$ cat src/rtl/blk_mem_arbiter.sv
// rtl/blk_mem_arbiter.sv - arbitrates NUM_CH block requesters onto one block memory port
// Round-robin or fixed-priority grant, registered address/data, optional ISSUE watchdog.
module blk_mem_arbiter #(
  parameter int NUM_CH  = 3,
  parameter int ADDR_W  = 32,
  parameter int BLK_W   = 256,
  parameter int RR_EN   = 1,
  parameter int TIMEOUT = 0
) (
  input  logic                     CLK,
  input  logic                     RESET,
  input  logic [NUM_CH-1:0]        ch_req,
  input  logic [NUM_CH-1:0]        ch_we,
  input  logic [NUM_CH*ADDR_W-1:0] ch_addr,
  input  logic [NUM_CH*BLK_W-1:0]  ch_wdata,
  output logic [BLK_W-1:0]         ch_rdata,
  output logic [NUM_CH-1:0]        ch_done,
  output logic                     ch_err,
  output logic                     mem_read_req,
  output logic                     mem_write_req,
  output logic [ADDR_W-1:0]        mem_addr,
  output logic [BLK_W-1:0]         mem_write_data,
  input  logic [BLK_W-1:0]         mem_read_data,
  input  logic                     mem_read_valid,
  input  logic                     mem_write_valid,
  output logic                     busy
);

  localparam int IDX_W    = (NUM_CH > 1) ? $clog2(NUM_CH) : 1;
  localparam int CW       = IDX_W + 1;
  localparam int TW       = (TIMEOUT > 1) ? $clog2(TIMEOUT) : 1;
  localparam int TMO_LAST = (TIMEOUT > 0) ? TIMEOUT - 1 : 0;

  typedef enum logic [1:0] {
    ST_IDLE  = 2'd0,
    ST_ISSUE = 2'd1,
    ST_DONE  = 2'd2
  } state_t;

  state_t              r_state;
  logic [IDX_W-1:0]    r_ptr;
  logic [IDX_W-1:0]    r_gnt;
  logic                r_we;
  logic [TW-1:0]       r_timer;
  logic                r_mem_read_req;
  logic                r_mem_write_req;
  logic [ADDR_W-1:0]   r_mem_addr;
  logic [BLK_W-1:0]    r_mem_write_data;
  logic [BLK_W-1:0]    r_ch_rdata;
  logic [NUM_CH-1:0]   r_ch_done;
  logic                r_ch_err;

  logic [ADDR_W-1:0]   w_addr_arr  [NUM_CH];
  logic [BLK_W-1:0]    w_wdata_arr [NUM_CH];
  logic [IDX_W-1:0]    w_base;
  logic [IDX_W-1:0]    w_gnt;
  logic [IDX_W-1:0]    w_ptr_nxt;
  logic [CW-1:0]       w_cand;
  logic                w_found;
  logic                w_valid;
  logic                w_tmo;
  logic [NUM_CH-1:0]   w_gnt_oh;

  for (genvar gi = 0; gi < NUM_CH; gi++) begin : g_unpack
    assign w_addr_arr[gi]  = ch_addr[gi*ADDR_W +: ADDR_W];
    assign w_wdata_arr[gi] = ch_wdata[gi*BLK_W +: BLK_W];
  end

  // Scan from the base index with wrap; fixed priority is simply a base of 0.
  always_comb begin
    w_base  = (RR_EN != 0) ? r_ptr : '0;
    w_gnt   = '0;
    w_found = 1'b0;
    w_cand  = '0;
    for (int i = 0; i < NUM_CH; i++) begin
      w_cand = {1'b0, w_base} + CW'(i);
      if (w_cand >= CW'(NUM_CH)) begin
        w_cand = w_cand - CW'(NUM_CH);
      end
      if (!w_found && ch_req[w_cand[IDX_W-1:0]]) begin
        w_found = 1'b1;
        w_gnt   = w_cand[IDX_W-1:0];
      end
    end
  end

  assign w_ptr_nxt = (w_gnt == IDX_W'(NUM_CH - 1)) ? '0 : w_gnt + IDX_W'(1);
  assign w_valid   = r_we ? mem_write_valid : mem_read_valid;
  assign w_tmo     = (TIMEOUT > 0) && (r_timer == TW'(TMO_LAST));
  assign w_gnt_oh  = {{(NUM_CH-1){1'b0}}, 1'b1} << r_gnt;

  always_ff @(posedge CLK or negedge RESET) begin
    if (!RESET) begin
      r_state          <= ST_IDLE;
      r_ptr            <= '0;
      r_gnt            <= '0;
      r_we             <= 1'b0;
      r_timer          <= '0;
      r_mem_read_req   <= 1'b0;
      r_mem_write_req  <= 1'b0;
      r_mem_addr       <= '0;
      r_mem_write_data <= '0;
      r_ch_rdata       <= '0;
      r_ch_done        <= '0;
      r_ch_err         <= 1'b0;
    end else begin
      case (r_state)
        ST_IDLE: begin
          if (w_found) begin
            r_gnt      <= w_gnt;
            r_we       <= ch_we[w_gnt];
            r_mem_addr <= w_addr_arr[w_gnt];
            r_timer    <= '0;
            if (ch_we[w_gnt]) begin
              r_mem_write_data <= w_wdata_arr[w_gnt];
              r_mem_write_req  <= 1'b1;
            end else begin
              r_mem_read_req   <= 1'b1;
            end
            if (RR_EN != 0) begin
              r_ptr <= w_ptr_nxt;
            end
            r_state <= ST_ISSUE;
          end
        end
        ST_ISSUE: begin
          // A valid arriving on the expiry cycle still completes normally.
          if (w_valid || w_tmo) begin
            r_mem_read_req  <= 1'b0;
            r_mem_write_req <= 1'b0;
            r_ch_done       <= w_gnt_oh;
            r_ch_err        <= !w_valid;
            if (w_valid && !r_we) begin
              r_ch_rdata <= mem_read_data;
            end
            r_state <= ST_DONE;
          end else begin
            r_timer <= r_timer + TW'(1);
          end
        end
        ST_DONE: begin
          r_ch_done <= '0;
          r_ch_err  <= 1'b0;
          r_state   <= ST_IDLE;
        end
        default: r_state <= ST_IDLE;
      endcase
    end
  end

  assign mem_read_req   = r_mem_read_req;
  assign mem_write_req  = r_mem_write_req;
  assign mem_addr       = r_mem_addr;
  assign mem_write_data = r_mem_write_data;
  assign ch_rdata       = r_ch_rdata;
  assign ch_done        = r_ch_done;
  assign ch_err         = r_ch_err;
  assign busy           = (r_state != ST_IDLE);

endmodule

$ cat config.mk
export PLATFORM = asap7
export DESIGN_NAME = blk_mem_arbiter
export DESIGN_NICKNAME = d
export VERILOG_FILES = /design/src/rtl/blk_mem_arbiter.sv
export SDC_FILE = /design/constraint.sdc
export NUM_CORES = 1
export LEC_CHECK = 0
export BUFFER_PORTS_ARGS = -buffer_cell BUFx2_ASAP7_75t_R
export CORE_AREA = 1 1 55.8 56
export CORNER = BC
export CTS_CLUSTER_SIZE = 28
export DETAILED_ROUTE_END_ITERATION = 16
export DIE_AREA = 0 0 56.8 57
export GPL_TIMING_DRIVEN = 0
export SYNTH_ARGS = -nofsm -noshare
export SYNTH_HDL_FRONTEND = slang
export SYNTH_SLANG_ARGS = --single-unit
$ cat constraint.sdc
# times in ps, capacitances in fF
create_clock -name CLK -period 225 [get_ports CLK]
set_clock_uncertainty 5 [all_clocks]
set_input_delay 45 -clock CLK [delete_from_list [all_inputs] [get_ports CLK]]
set_output_delay 45 -clock CLK [all_outputs]
set_load 1 [all_outputs]
### Word level (Yosys, flattened, before mapping)

Cells that the tools add are included.

| storage, ports and cells | value |
|---|---|
| flip-flop bits (word level) | 557 |
| latch bits | 0 |
| bits in writable memories | 0 |
| ROM bits | 0 |
| input port bits | 1130 |
| output and inout port bits | 551 |
| logic and storage cells | 91 |
| memories | 0 |

| cells by class | value |
|---|---|
| add/subtract/negate cells | 6 |
| multiply operators | 0 |
| divide/modulo/power cells | 0 |
| magnitude comparators | 8 |
| equality and inequality tests | 7 |
| shift-type cells | 1 |
| mux-type cells | 39 |
| bitwise gates (word level) | 1 |
| reductions and logical operators | 18 |

Operators with widths:

| operator | count |
|---|---|
| binary-select mux 256 bit (select 2 bit) | 1 |
| two-way mux 256 bit | 2 |
| binary-select mux 32 bit (select 2 bit) | 1 |
| two-way mux 32 bit | 2 |
| two-way mux 2 bit | 9 |
| two-way mux 1 bit | 14 |
| less-than comparator 2 x 3 -> 1 bit (second input constant) | 4 |
| binary-select mux 1 bit (select 2 bit) | 4 |
| != test 2 bit (second input constant) | 4 |
| AND reduction 4 bit | 2 |
| greater-or-equal comparator 3 x 2 -> 1 bit (second input constant) | 2 |
| case mux 1 bit (2 select lines) | 3 |
| case mux 3 bit (2 select lines) | 1 |
| AND reduction 2 bit | 3 |
| AND reduction 3 bit | 2 |
| nonzero test 2 bit | 3 |
| subtractor 2 bit (second input constant) | 3 |
| equality test 2 bit (second input constant) | 2 |
| logical NOT 1 bit | 4 |
| case mux 2 bit (2 select lines) | 1 |
| adder 2 x 1 -> 3 bit (second input constant) | 1 |
| adder 2 x 2 -> 3 bit (second input constant) | 1 |
| greater-or-equal comparator 3 bit (second input constant) | 1 |
| logical AND 1 bit | 3 |
| 7 further kinds | 7 |

### Longest topological paths before layout

Gate-level depths: netlist (run 1).

| logic depth | value |
|---|---|
| depth in word-level cells | 16 |
| gate-level depth with buffers | 9 |
| mapped depth without buffers | 6 |

### Worst setup path after synthesis (run 1)

No wires, ideal clock.

| timing | value |
|---|---|
| kind | register -> register |
| from | register r_ptr[0] |
| to | register r_mem_write_data[0], in the netlist mem_write_data[0] |
| library setup time | 14.7 ps |
| arrival | 206.6 ps |
| data required time | 205.3 ps |
| slack | -1.3 ps |
| cell stages (with the launch flop) | 9 |
| buffers on the path | 3 |
| clock period less this slack | 226.3 ps |
| cell sequence | DFFASRHQNx1 > AO21x1 > AO221x1 > AOI22x1 > AO211x2 > BUFx6f > BUFx4f > BUFx3 > OA21x2 |

| on the way | value |
|---|---|
| longest elaborated chain between the ends | 15 |
| elaborated cells on any way between the ends | 34 |
| those cells by class | add/sub (5); order compare (3); mux (20); bitwise (1); reduce/logical (5) |

Ends and longest elaborated chain:

| item | line | RTL |
|---|---|---|
| from (decl) | 41 | `logic [IDX_W-1:0] r_ptr;` |
| from (signal assigned) | 121 | `r_ptr <= w_ptr_nxt;` |
| branches (longest 15 deep; another with adder 2 x 1 -> 3 bit) | -- |  |
| to (signal assigned) | 115 | `r_mem_write_data <= w_wdata_arr[w_gnt];` |
| to (decl) | 48 | `logic [BLK_W-1:0] r_mem_write_data;` |

Parallel ways; which one is timed is not known. The select of a mux whose other input is x is not followed.
A chain may end at the register's enable or synchronous reset.

### Worst setup path in the final report (run 1)

| timing | value |
|---|---|
| from | register r_ptr[0] |
| to | register r_mem_write_data[5], in the netlist mem_write_data[5] |

The elaborated chain is that of the path after synthesis.

==> impl_table.tex, run 1 <==
\begin{tabular}{lr}
\hline
Metric & Value \\
\hline
\multicolumn{2}{l}{\textbf{Power and ir drop}} \\
Power share of the combinational group & 57.6\% \\
Fraction of power consumed by the clock network & 13.8\% \\
Leakage Power & 446 nW \\
Reg power frac & 28.6\% \\
Power per standard cell area & 35600 mW/mm2 \\
Internal power & 17.2 mW \\
P\_sw & 10.8 mW \\
Switching part of the total & 38.6\% \\
Maximum vdd ir drop & 12.4 mV \\
\multicolumn{2}{l}{\textbf{Yosys}} \\
Synthesized cell area & 453 um2 \\
Proportion of synthesized flip-flops having asynchronous set or reset & 100\% \\
Post-synthesis area per instance & 0.136 um2 \\
Flip-flop and latch count after synthesis & 556 \\
Post-Syn Instances & 3333 \\
Portion of the post-synthesis area used by sequential elements & 46.6\% \\
Yosys Warn Count & 1 \\
Number of unique standard cell types used by synthesis & 26 \\
Primary FF master, synth & DFFASRHQNx1 \\
\multicolumn{2}{l}{\textbf{Placed design}} \\
Post-placement cell area & 619 um2 \\
Last weighted congestion value of the routability-driven placer & 0.739 \\
PortBufs & 1680 \\
HPWL after DPL & 28100 um \\
Pre-CTS worst setup slack & -114 ps \\
\multicolumn{2}{l}{\textbf{Job}} \\
Number of maximum-capacitance constraint violations & 0 \\
\multicolumn{2}{l}{\textbf{Critical path}} \\
Worst reg2reg startpoint & r\_ptr[0]\$\_DFFE\_PN0P\_ \\
Data required time at the worst endpoint & 278 ps \\
Cell family contributing the most delay on the critical path & compound AO/OA/AOI/OAI gates \\
Crit path cell chain & AO21x2 -> AO221x2 -> AOI22x1 -> AO211x2 -> BUFx12f -> BUFx12f -> BUFx12f -> BUFx12f -> BUFx12f -> NAND2x2 -> OA21x2 \\
Critical path start-end classification & reg -> reg \\
CP Max Fanout & 5 \\
Endpoint kind of the worst setup timing path & flop \\
Worst path arrival time & 342 ps \\
Worst reg2reg setup slack & -64 ps \\
Worst setup SP type & flop \\
End of the worst register-to-register path & mem\_write\_data[5]\$\_DFFE\_PN0P\_ \\
Number of buffers and inverters on the critical path & 5 \\
Number of cells on the worst reg-to-reg path & 11 \\
CP dominant cell by count & BUFx12f \\
Crit-path max cell delay & 53 ps \\
Slowest cell on crit path & DFFASRHQNx1 \\
\multicolumn{2}{l}{\textbf{Die}} \\
Total number of placement rows & 203 \\
Number of top-level design ports & 1681 \\
Height of the die & 57 um \\
Floorplan core area & 0.00300 mm2 \\
Die Area & 0.00324 mm2 \\
Width of the die & 56.8 um \\
Initial standard-cell utilization of the core & 15.1\% \\
\multicolumn{2}{l}{\textbf{Finish}} \\
Finished layout cell area & 788 um2 \\
Area Growth Syn to Fin & 74.1\% \\
\# fillers & 12700 \\
Fin nets & 8443 \\
Number of antenna repair diodes & 0 \\
Proportion of layout cells with a drive suffix above 1 & 63.3\% \\
\multicolumn{2}{l}{\textbf{Detailed routing}} \\
Routed length on M4 & 6480 um \\
DR pass1 iterations & 7 \\
Drt total wl & 33600 um \\
Routed wl M3 & 15100 um \\
Routed WL per cell & 4.22 um \\
Iteration-0 DRC Markers & 1052 \\
Number of antenna-violating nets in the routed design & 0 \\
Count of unresolved DRC violations after routing & 0 \\
Via total after detailed routing & 54800 \\
Routed length on M2 & 8810 um \\
Highest metal layer with signal wires & M7 \\
Per-cell via count in the routed design & 6.90 \\
\multicolumn{2}{l}{\textbf{Clocking}} \\
Source-to-sink clock delay at the later pin of the worst-skew pair & 83 ps \\
TritonCTS clock tree & built \\
Root Buffer & BUFx16f \\
H-tree levels & 2 \\
Number of buffers on the longest clock path & 3 \\
Total CTS buffers & 34 \\
Sinks on the clock net & 556 \\
Clk pin slew, worst setup/hold paths & 21 ps \\
\multicolumn{2}{l}{\textbf{Global routing}} \\
Maximum number of pins on one net before global-route repair & 98 \\
Congestion Overflow GR & 0 \\
Wire length of the first global-routing pass & 41600 um \\
Vias in the first global route & 47400 \\
Overall fraction of global-route tracks in use & 11.6\% \\
\multicolumn{2}{l}{\textbf{Timing}} \\
Final WS setup & -64.1 ps \\
Number of failing setup endpoints in the final timing report & 711 \\
Headroom to the max-slew limit & -14.1\% \\
Hold Fails Final Rpt & 0 \\
Max Freq & 3460 MHz \\
Worst slew pin tran & 365 ps \\
RSZ-0062 raised after global routing & yes \\
Period minus WS final & 289 ps \\
Final clock period utilization by the worst path & 129\% \\
Slew Limit Fails & 42 \\
\multicolumn{2}{l}{\textbf{Status}} \\
Run status & finished with violations \\
Failing checks & max-slew violations, negative setup slack \\
\multicolumn{2}{l}{\textbf{Hold path}} \\
Start point of the worst min-delay path & ch\_wdata[390] \\
Number of cells on the worst hold path & 4 \\
Hold Crit Endpoint & mem\_write\_data[134]\$\_DFFE\_PN0P\_ \\
Worst min-delay path category & in -> reg \\
\hline
\end{tabular}
cell usage after synthesis, types with 4 or more instances:
cell,count,area (um2)
OA22x2,256,37.3
AO21x1,550,48.1
NAND2x1,261,22.8
OA21x2,260,26.5
OA211x2,34,3.97
BUFx12f,22,5.77
AND3x1,6,0.525
BUFx3,40,3.50
AND2x2,292,25.5
INVx1,558,24.4
DFFASRHQNx1,556,211
OR3x1,6,0.525
BUFx6f,4,0.583
NOR2x1,259,22.7
BUFx2,184,13.4
AO221x1,33,4.81
how the worst max path moves through the flow:
| stage | startpoint | end | slack [ps] | cells past startpoint |
|---|---|---|---|---|
| 6_report | r_ptr[0]$_DFFE_PN0P_ | mem_write_data[5]$_DFFE_PN0P_ | -64 | 11 |
| 5_1_grt | r_ptr[0]$_DFFE_PN0P_ | mem_write_data[145]$_DFFE_PN0P_ | -78 | 11 |
| 4_1_cts | r_ptr[0]$_DFFE_PN0P_ | mem_write_data[17]$_DFFE_PN0P_ | -75 | 9 |
| 3_5_place_dp | ch_req[1] | mem_write_data[43]$_DFFE_PN0P_ | -114 | 10 |
| 3_3_place_gp | RESET | ch_rdata[241]$_DFFE_PN0P_ | -788 | 1 |
| 2_1_floorplan | r_ptr[0]$_DFFE_PN0P_ | mem_write_data[0]$_DFFE_PN0P_ | 0.05 | 8 |
state kept, by name (all words and copies together), names as in the netlist:
| signal | flops |
|---|---|
| r_gnt | 2 |
| mem_read_req | 1 |
| ch_rdata | 256 |
| r_we | 1 |
| ch_err | 1 |
| mem_addr | 32 |
| r_ptr | 1 |
| r_state | 2 |
| mem_write_data | 256 |
| ch_done | 3 |
| mem_write_req | 1 |
metal layers:
layer | up-vias | GRT usage [%]
M1 | 18100 | -
M2 | 28900 | 19.1
M3 | 6218 | 22.0
M4 | 1515 | 9.68
M5 | 57 | 7.04
M6 | 27 | 0.176
M7 | - | 0
power by group through the flow:
stage / sequential [mW] / clock, mW / combinational, mW
floorplan: 7.72 / 0 / 8.66
global placement: 8.11 / 0 / 13.7
detailed placement: 7.93 / 0 / 13.7
CTS: 7.89 / 3.91 / 15.4
global route: 8.08 / 4.01 / 16.7
finish: 8.02 / 3.88 / 16.2
layout make-up:
type	instances	area [um2]	share of cell area [%]
Inverter	559	24.5	3.11
Tie cell	556	24.3	3.08
Multi-Input combinational cell	1966	202	25.6
Clock inverter	15	2.13	0.270
Tap cell	611	17.8	2.26
Timing Repair Buffer	3400	260	32.9
Buffer	240	30.4	3.86
Clock buffer	46	17.0	2.16
Sequential cell	556	211	26.7
worst min-delay path, cell delays in order:
cell and delay, ps:
BUFx2 11, AO21x1 14, OA22x2 17, OA21x2 16
metrics by stage:
stage	hold WS (ps)	setup TNS [ps]	util [%]	total power, mW	std cells
3_3_place_gp	35.4	-355515	20.6	21.8	6179
2_1_floorplan	23.1	0	-	16.4	3888
4_1_cts	-30.8	-25451	25.1	27.2	7581
5_1_grt	-0.529	-28178	26.3	28.8	7949
3_5_place_dp	35.6	-40354	20.6	21.7	6185
6_report	3.25	-22695	26.3	28.1	7949
cells by family after synthesis:
family | Yosys count | share of synthesized area, %
AOI/OAI and AO/OA | 1140 | 26.9
and+or+nand+nor | 826 | 16.0
buffers and inverters | 810 | 10.6
DFF | 556 | 46.6
other | 1 | 0.00966
layout by cell type, fill, tap and decap left out, types with 169 or more instances in the layout:
cell type	count
AO21x1	544
DFFASRHQNx1	556
INVx1	556
BUFx2	3420
OA21x2	260
NOR2x1	259
TIEHIx1	556
NAND2x1	169
OA22x2	256
AND2x2	255
timing repair:
item                       4_1_cts  5_1_grt
setup endpoints to repair      735      810
resized for setup              355      157
hold buffers                  1264      346
cloned                          27       18
hold endpoints to repair       680      357
pin swaps                       48       30
setup buffers                   49       18
No activity file was read; power rests on OpenSTA's default activity.
==> inputs of run 2 (changes only) <==
- CORE_AREA: 1 1 55.8 56 -> 1.5 1.5 56.3 56.5
- DIE_AREA: 0 0 56.8 57 -> 0 0 57.8 58
- SETUP_SLACK_MARGIN: default -> 50.0
==> impl_table.tex, run 2 (synthesis gave the netlist of run 1 again) <==
\begin{tabular}{lr}
\hline
Metric & Value \\
\hline
\multicolumn{2}{l}{\textbf{Global routing}} \\
Maximum number of pins on one net before global-route repair & 106 (+8.2\%) \\
Overall fraction of global-route tracks in use & 10.9\% (-0.73 points) \\
Congestion Overflow GR & 0 (unchanged) \\
Vias in the first global route & 46900 (-1.1\%) \\
Wire length of the first global-routing pass & 40600 um (-2.4\%) \\
\multicolumn{2}{l}{\textbf{Status}} \\
Failing checks & max-slew violations, negative setup slack \\
Run status & finished with violations \\
\multicolumn{2}{l}{\textbf{Timing}} \\
Slew Limit Fails & 46 (+9.5\%) \\
RSZ-0062 raised after global routing & yes \\
Worst hold slack & 4.29 ps (+1.04 ps) \\
Headroom to the max-slew limit & -18.6\% (-4.5 points) \\
Number of failing setup endpoints in the final timing report & 615 (-14\%) \\
Period minus WS final & 295 ps (+5.44 ps) \\
Max Freq & 3390 MHz (-1.8\%) \\
Hold Fails Final Rpt & 0 (unchanged) \\
Worst slew pin tran & 379 ps (+14.4 ps) \\
Final WS setup & -69.6 ps (-5.45 ps) \\
Final clock period utilization by the worst path & 131\% (+2.4 points) \\
\multicolumn{2}{l}{\textbf{Finish}} \\
Number of antenna repair diodes & 0 (unchanged) \\
Post-layout utilization of the core & 25.7\% (-0.54 points) \\
Most frequent standard cell in the layout excluding fill and tap cells & BUFx2 \\
Area Growth Syn to Fin & 70.6\% \\
Proportion of layout cells with a drive suffix above 1 & 61.8\% (-1.6 points) \\
\# fillers & 12700 (-0.56\%) \\
Commonest cells after routing, fill and taps aside & BUFx2, INVx1, DFFASRHQNx1, TIEHIx1, AO21x1 \\
Fin nets & 8332 (-1.3\%) \\
Non-filler instance count after layout & 7835 (-1.4\%) \\
\multicolumn{2}{l}{\textbf{Die}} \\
Number of top-level design ports & 1681 (unchanged) \\
Total number of placement rows & 203 (unchanged) \\
Die Area & 0.00335 mm2 (+3.5\%) \\
Height of the die & 58 um (+1.8\%) \\
Width of the die & 57.8 um (+1.8\%) \\
Initial standard-cell utilization of the core & 15.1\% (unchanged) \\
Floorplan core area & 0.00300 mm2 (unchanged) \\
\multicolumn{2}{l}{\textbf{Critical path}} \\
CP Max Fanout & 8 (+3) \\
Data required time at the worst endpoint & 280 ps (+2 ps) \\
Critical path start-end classification & reg -> reg \\
Worst setup SP type & flop \\
Worst reg2reg setup slack & -70 ps (-5 ps) \\
Worst path arrival time & 349 ps (+7 ps) \\
Endpoint kind of the worst setup timing path & flop \\
\multicolumn{2}{l}{\textbf{Power and ir drop}} \\
Reg power frac & 29.0\% (+0.4 points) \\
Switching part of the total & 38.5\% (-0.12 points) \\
Power per standard cell area & 35400 mW/mm2 (-0.51\%) \\
Leakage Power & 430 nW (-3.7\%) \\
Internal power & 16.8 mW (-2.4\%) \\
Fraction of power consumed by the clock network & 14.1\% (+0.3 points) \\
Power share of the combinational group & 56.9\% (-0.7 points) \\
P\_sw & 10.5 mW (-2.9\%) \\
Maximum vdd ir drop & 13.3 mV (+6.9\%) \\
\multicolumn{2}{l}{\textbf{Clocking}} \\
Source-to-sink clock delay at the later pin of the worst-skew pair & 79 ps (-4 ps) \\
Root Buffer & BUFx16f \\
Number of buffers on the longest clock path & 3 (unchanged) \\
TritonCTS clock tree & built \\
Total CTS buffers & 35 (+2.9\%) \\
Clk pin slew, worst setup/hold paths & 21 ps (about the same) \\
H-tree levels & 2 (unchanged) \\
Sinks on the clock net & 556 (unchanged) \\
\multicolumn{2}{l}{\textbf{Detailed routing}} \\
Routed WL per cell & 4.19 um (-0.83\%) \\
Iteration-0 DRC Markers & 1024 (-2.7\%) \\
Count of unresolved DRC violations after routing & 0 (unchanged) \\
Number of antenna-violating nets in the routed design & 0 (unchanged) \\
Per-cell via count in the routed design & 6.96 (+0.96\%) \\
Via total after detailed routing & 54600 (-0.48\%) \\
Drt total wl & 32800 um (-2.3\%) \\
DR pass1 iterations & 4 (-3) \\
\multicolumn{2}{l}{\textbf{Placed design}} \\
Last weighted congestion value of the routability-driven placer & 0.789 (+6.8\%) \\
Placed insts & 6184 (-0.016\%) \\
HPWL after DPL & 27500 um (-2.0\%) \\
Pre-CTS worst setup slack & -107 ps (+6.84 ps) \\
PortBufs & 1680 (unchanged) \\
\multicolumn{2}{l}{\textbf{Hold path}} \\
Worst min-delay path category & in -> reg \\
\multicolumn{2}{l}{\textbf{Job}} \\
Number of maximum-capacitance constraint violations & 0 (unchanged) \\
\hline
\end{tabular}
==> run 2: routing by layer <==
layer | routed length (um) | up-vias | part of all wire, % | global-route usage (%)
M1 | - | 17900 | - | -
M5 | 3230 | 64 | 9.8 | 6.38
M2 | 8930 | 28800 | 27 | 18.8
M4 | 6190 | 1564 | 19 | 8.39
M3 | 14300 | 6254 | 44 | 20.5
M6 | 91 | 14 | 0.28 | 0.188
M7 | 13 | - | 0.040 | 0
==> run 2: final timing paths <==
kind | startpoint | endpoint | cells past startpoint
setup / recovery | r_ptr[0]$_DFFE_PN0P_ | mem_write_data[152]$_DFFE_PN0P_ | 13
hold / removal | ch_wdata[398] | mem_write_data[142]$_DFFE_PN0P_ | 4
setup reg to reg | r_ptr[0]$_DFFE_PN0P_ | mem_write_data[152]$_DFFE_PN0P_ | 13
hold reg to reg | mem_write_req$_DFFE_PN0P_ | mem_write_req$_DFFE_PN0P_ | 1
max in group asynchronous | RESET | ch_err$_DFFE_PN0P_ | 5
min in group asynchronous | RESET | ch_rdata[58]$_DFFE_PN0P_ | 4
==> run 2: area by class of cell <==
class / instances / area [um2] / area share, %
Tap cell: 611 / 17.8 / 2.31
Sequential cell: 556 / 211 / 27.3
Buffer: 251 / 29.1 / 3.76
Clock inverter: 14 / 2.13 / 0.276
Inverter: 559 / 24.5 / 3.17
Clock buffer: 45 / 16.9 / 2.18
Tie cell: 556 / 24.3 / 3.15
Multi-Input combinational cell: 1966 / 198 / 25.6
Timing Repair Buffer: 3277 / 249 / 32.3
==> run 2: what timing repair did <==
item                       in CTS  in global routing
hold buffers                 1257                241
setup endpoints to repair    1232               1367
setup buffers                  24                 27
hold endpoints to repair      639                233
cloned                         16                 26
pin swaps                      44                 33
==> run 2: stage by stage <==
step	area (um2)	total power, mW	TNS [ps]
2_1_floorplan	478	16.4	0
3_3_place_gp	618	21.8	-337787
3_5_place_dp	620	21.7	-39961
4_1_cts	742	26.6	-23773
5_1_grt	772	28.1	-30050
6_report	772	27.4	-24790
==> run 2: worst max-delay path: stages, from the launching register on <==
cell and delay, ps:
DFFASRHQNx1 47, AO21x2 19, AO221x1 23, BUFx3 16, AOI22x1 10, AO211x2 22, BUFx12f 15, BUFx3 14
BUFx6f 13, BUFx12f 15, BUFx12f 16, BUFx6f 21, NAND2x1 8, OA21x2 17
==> run 2: power by group through the flow <==
stage | logic, mW | registers [mW] | clock network (mW)
2_1_floorplan | 8.68 | 7.73 | 0
3_3_place_gp | 13.7 | 8.09 | 0
3_5_place_dp | 13.8 | 7.93 | 0
4_1_cts | 14.9 | 7.87 | 3.88
5_1_grt | 16.1 | 7.99 | 3.99
6_report | 15.6 | 7.93 | 3.85
==> inputs of run 3 (changes only) <==
- RECOVER_POWER: default -> 100
- clock period: 225 -> 250 ps (I/O delays scaled with it)
==> impl_table.tex, run 3 (synthesis gave the netlist of run 1 again) <==
\begin{tabular}{lr}
\hline
Metric & Value \\
\hline
\multicolumn{2}{l}{\textbf{Timing}} \\
Headroom to the max-slew limit & -36.2\% (-18 points) \\
Number of failing setup endpoints in the final timing report & 540 (-12\%) \\
RSZ-0062 raised after global routing & yes \\
Worst slew pin tran & 436 ps (+56.4 ps) \\
Final clock period utilization by the worst path & 124\% \\
Final WS setup & -59.6 ps (+9.98 ps) \\
Max Freq & 3230 MHz \\
Slew Limit Fails & 63 (+37\%) \\
Hold Fails Final Rpt & 0 (unchanged) \\
Period minus WS final & 310 ps \\
\multicolumn{2}{l}{\textbf{Hold path}} \\
Worst min-delay path category & in -> reg \\
\multicolumn{2}{l}{\textbf{Die}} \\
Width of the die & 57.8 um (unchanged) \\
Number of top-level design ports & 1681 (unchanged) \\
Floorplan core area & 0.00300 mm2 (unchanged) \\
Total number of placement rows & 203 (unchanged) \\
Initial standard-cell utilization of the core & 15.1\% (unchanged) \\
Die Area & 0.00335 mm2 (unchanged) \\
Height of the die & 58 um (unchanged) \\
\multicolumn{2}{l}{\textbf{Detailed routing}} \\
Per-cell via count in the routed design & 6.93 (-0.46\%) \\
Number of antenna-violating nets in the routed design & 0 (unchanged) \\
Routed wl M3 & 14300 um (-0.30\%) \\
Via total after detailed routing & 53500 (-1.9\%) \\
Highest metal layer with signal wires & M7 \\
Routed length on M4 & 6150 um (-0.53\%) \\
DR pass1 iterations & 4 (unchanged) \\
Drt total wl & 33300 um (+1.6\%) \\
Routed length on M2 & 8900 um (-0.40\%) \\
Count of unresolved DRC violations after routing & 0 (unchanged) \\
Routed WL per cell & 4.31 um (+3.1\%) \\
Iteration-0 DRC Markers & 981 (-4.2\%) \\
\multicolumn{2}{l}{\textbf{Critical path}} \\
Crit-path max cell delay & 45 ps (-2 ps) \\
Launching element of the worst setup path & RESET \\
Critical path start-end classification & in -> async \\
Crit path cell chain & BUFx4 -> BUFx2 -> BUFx2 -> BUFx2 -> BUFx16f -> BUFx4f \\
Slowest cell on crit path & BUFx4f \\
End of the worst register-to-register path & mem\_write\_data[0]\$\_DFFE\_PN0P\_ \\
Worst reg2reg startpoint & r\_ptr[0]\$\_DFFE\_PN0P\_ \\
Worst path arrival time & 403 ps (+53 ps) \\
Number of buffers and inverters on the critical path & 6 (-1) \\
Cell family contributing the most delay on the critical path & buffers and inverters \\
Critical path depth & 6 (-7) \\
End of the critical path & mem\_write\_data[179]\$\_DFFE\_PN0P\_ \\
CP dominant cell by count & BUFx2 \\
CP Max Fanout & 90 (+82) \\
Endpoint kind of the worst setup timing path & async pin \\
Worst reg2reg setup slack & -34 ps (+35 ps) \\
Data required time at the worst endpoint & 343 ps (+63 ps) \\
Worst setup SP type & primary input \\
Number of cells on the worst reg-to-reg path & 13 (unchanged) \\
\multicolumn{2}{l}{\textbf{Status}} \\
Run status & finished with violations \\
Failing checks & max-slew violations, negative setup slack \\
\multicolumn{2}{l}{\textbf{Finish}} \\
Number of antenna repair diodes & 0 (unchanged) \\
Commonest cells after routing, fill and taps aside & BUFx2, INVx1, DFFASRHQNx1, TIEHIx1, AO21x1 \\
Proportion of layout cells with a drive suffix above 1 & 61.9\% (+0.11 points) \\
Area Growth Syn to Fin & 69.7\% \\
Fin nets & 8218 (-1.4\%) \\
Most frequent standard cell in the layout excluding fill and tap cells & BUFx2 \\
Finished layout cell area & 769 um2 (-0.48\%) \\
Post-layout utilization of the core & 25.6\% (-0.12 points) \\
\multicolumn{2}{l}{\textbf{Global routing}} \\
Congestion Overflow GR & 0 (unchanged) \\
Maximum number of pins on one net before global-route repair & 108 (+1.9\%) \\
Vias in the first global route & 47300 (+0.74\%) \\
Overall fraction of global-route tracks in use & 11.2\% (+0.30 points) \\
Wire length of the first global-routing pass & 41500 um (+2.3\%) \\
\multicolumn{2}{l}{\textbf{Clocking}} \\
Number of buffers on the longest clock path & 3 (unchanged) \\
Sinks on the clock net & 556 (unchanged) \\
Root Buffer & BUFx16f \\
H-tree levels & 2 (unchanged) \\
Clk pin slew, worst setup/hold paths & 14 ps (-7 ps) \\
TritonCTS clock tree & built \\
Total CTS buffers & 34 (-2.9\%) \\
Source-to-sink clock delay at the later pin of the worst-skew pair & 74 ps (-5 ps) \\
\multicolumn{2}{l}{\textbf{Placed design}} \\
PortBufs & 1680 (unchanged) \\
HPWL after DPL & 28000 um (+1.7\%) \\
Post-placement cell area & 620 um2 (about the same) \\
Last weighted congestion value of the routability-driven placer & 0.789 (unchanged) \\
\multicolumn{2}{l}{\textbf{Job}} \\
Number of maximum-capacitance constraint violations & 0 (unchanged) \\
\multicolumn{2}{l}{\textbf{Power and ir drop}} \\
Power per standard cell area & 32500 mW/mm2 (-8.2\%) \\
Maximum vdd ir drop & 11.4 mV (-14\%) \\
Leakage Power & 428 nW (-0.51\%) \\
\hline
\end{tabular}
run 3: how the worst min path moves through the flow:
stage / start / endpoint / depth (start not counted)
2_1_floorplan: RESET / ch_done[0]$_DFFE_PN0P_ / 0
3_3_place_gp: mem_write_req$_DFFE_PN0P_ / mem_write_req$_DFFE_PN0P_ / 1
3_5_place_dp: mem_write_req$_DFFE_PN0P_ / mem_write_req$_DFFE_PN0P_ / 1
4_1_cts: mem_read_data[39] / ch_rdata[39]$_DFFE_PN0P_ / 4
5_1_grt: mem_read_data[152] / ch_rdata[152]$_DFFE_PN0P_ / 4
6_report: ch_wdata[275] / mem_write_data[19]$_DFFE_PN0P_ / 4
run 3: final cells by class:
class,instances,area [um2]
clock inverters,14,2.16
clock buffers,45,16.2
plain buffers,251,34.5
well taps,611,17.8
inverters,559,24.5
multi-input cells,1966,199
flip-flops and latches,556,211
repair buffers,3164,239
tie cells,556,24.3
fillers,12600,2230
run 3: what timing repair did:
item	CTS	global route
endpoints found under the hold margin	656	79
setup buffers	36	28
resized for setup	419	68
pin swaps	22	9
hold buffers	1267	88
gates cloned	44	15
setup endpoints to repair	1148	1323
run 3: stage by stage:
| stage | setup WS, ps | power [mW] | hold slack [ps] | instances | setup TNS (ps) |
|---|---|---|---|---|---|
| finish | -59.6 | 25.0 | 4.98 | 7722 | -9537 |
| detailed placement | -83.5 | 19.5 | 35.1 | 6185 | -23347 |
| global route | -43.7 | 25.6 | -0.981 | 7722 | -14256 |
| floorplan | 26.5 | 14.8 | 28.1 | 3888 | 0 |
| global placement | -697 | 19.6 | 35.4 | 6179 | -314895 |
| CTS | -25.9 | 24.7 | -13.4 | 7591 | -4305 |
run 3: worst register-to-register path: cells and delay by family (launching register included):
kind / cells / stage delay [ps]
buffers and inverters: 8 / 121
AO/OA/AOI/OAI: 3 / 61
flip-flops: 1 / 47
AND/OR/NAND/NOR: 2 / 37
run 3: routing by layer:
layer,track usage (%),up-vias
M1,-,17700
M5,7.28,66
M3,20.9,6023
M4,8.52,1540
M7,0.0788,-
M2,18.8,28200
M6,0.328,14
run 3: report_power, final:
part	total [mW]	internal [mW]	leakage (nW)	switching, mW
combinational	14.3	7.51	343	6.83
sequential	7.26	5.84	66.2	1.43
clock	3.39	2.00	18.0	1.39
total	25.0	15.3	428	9.65
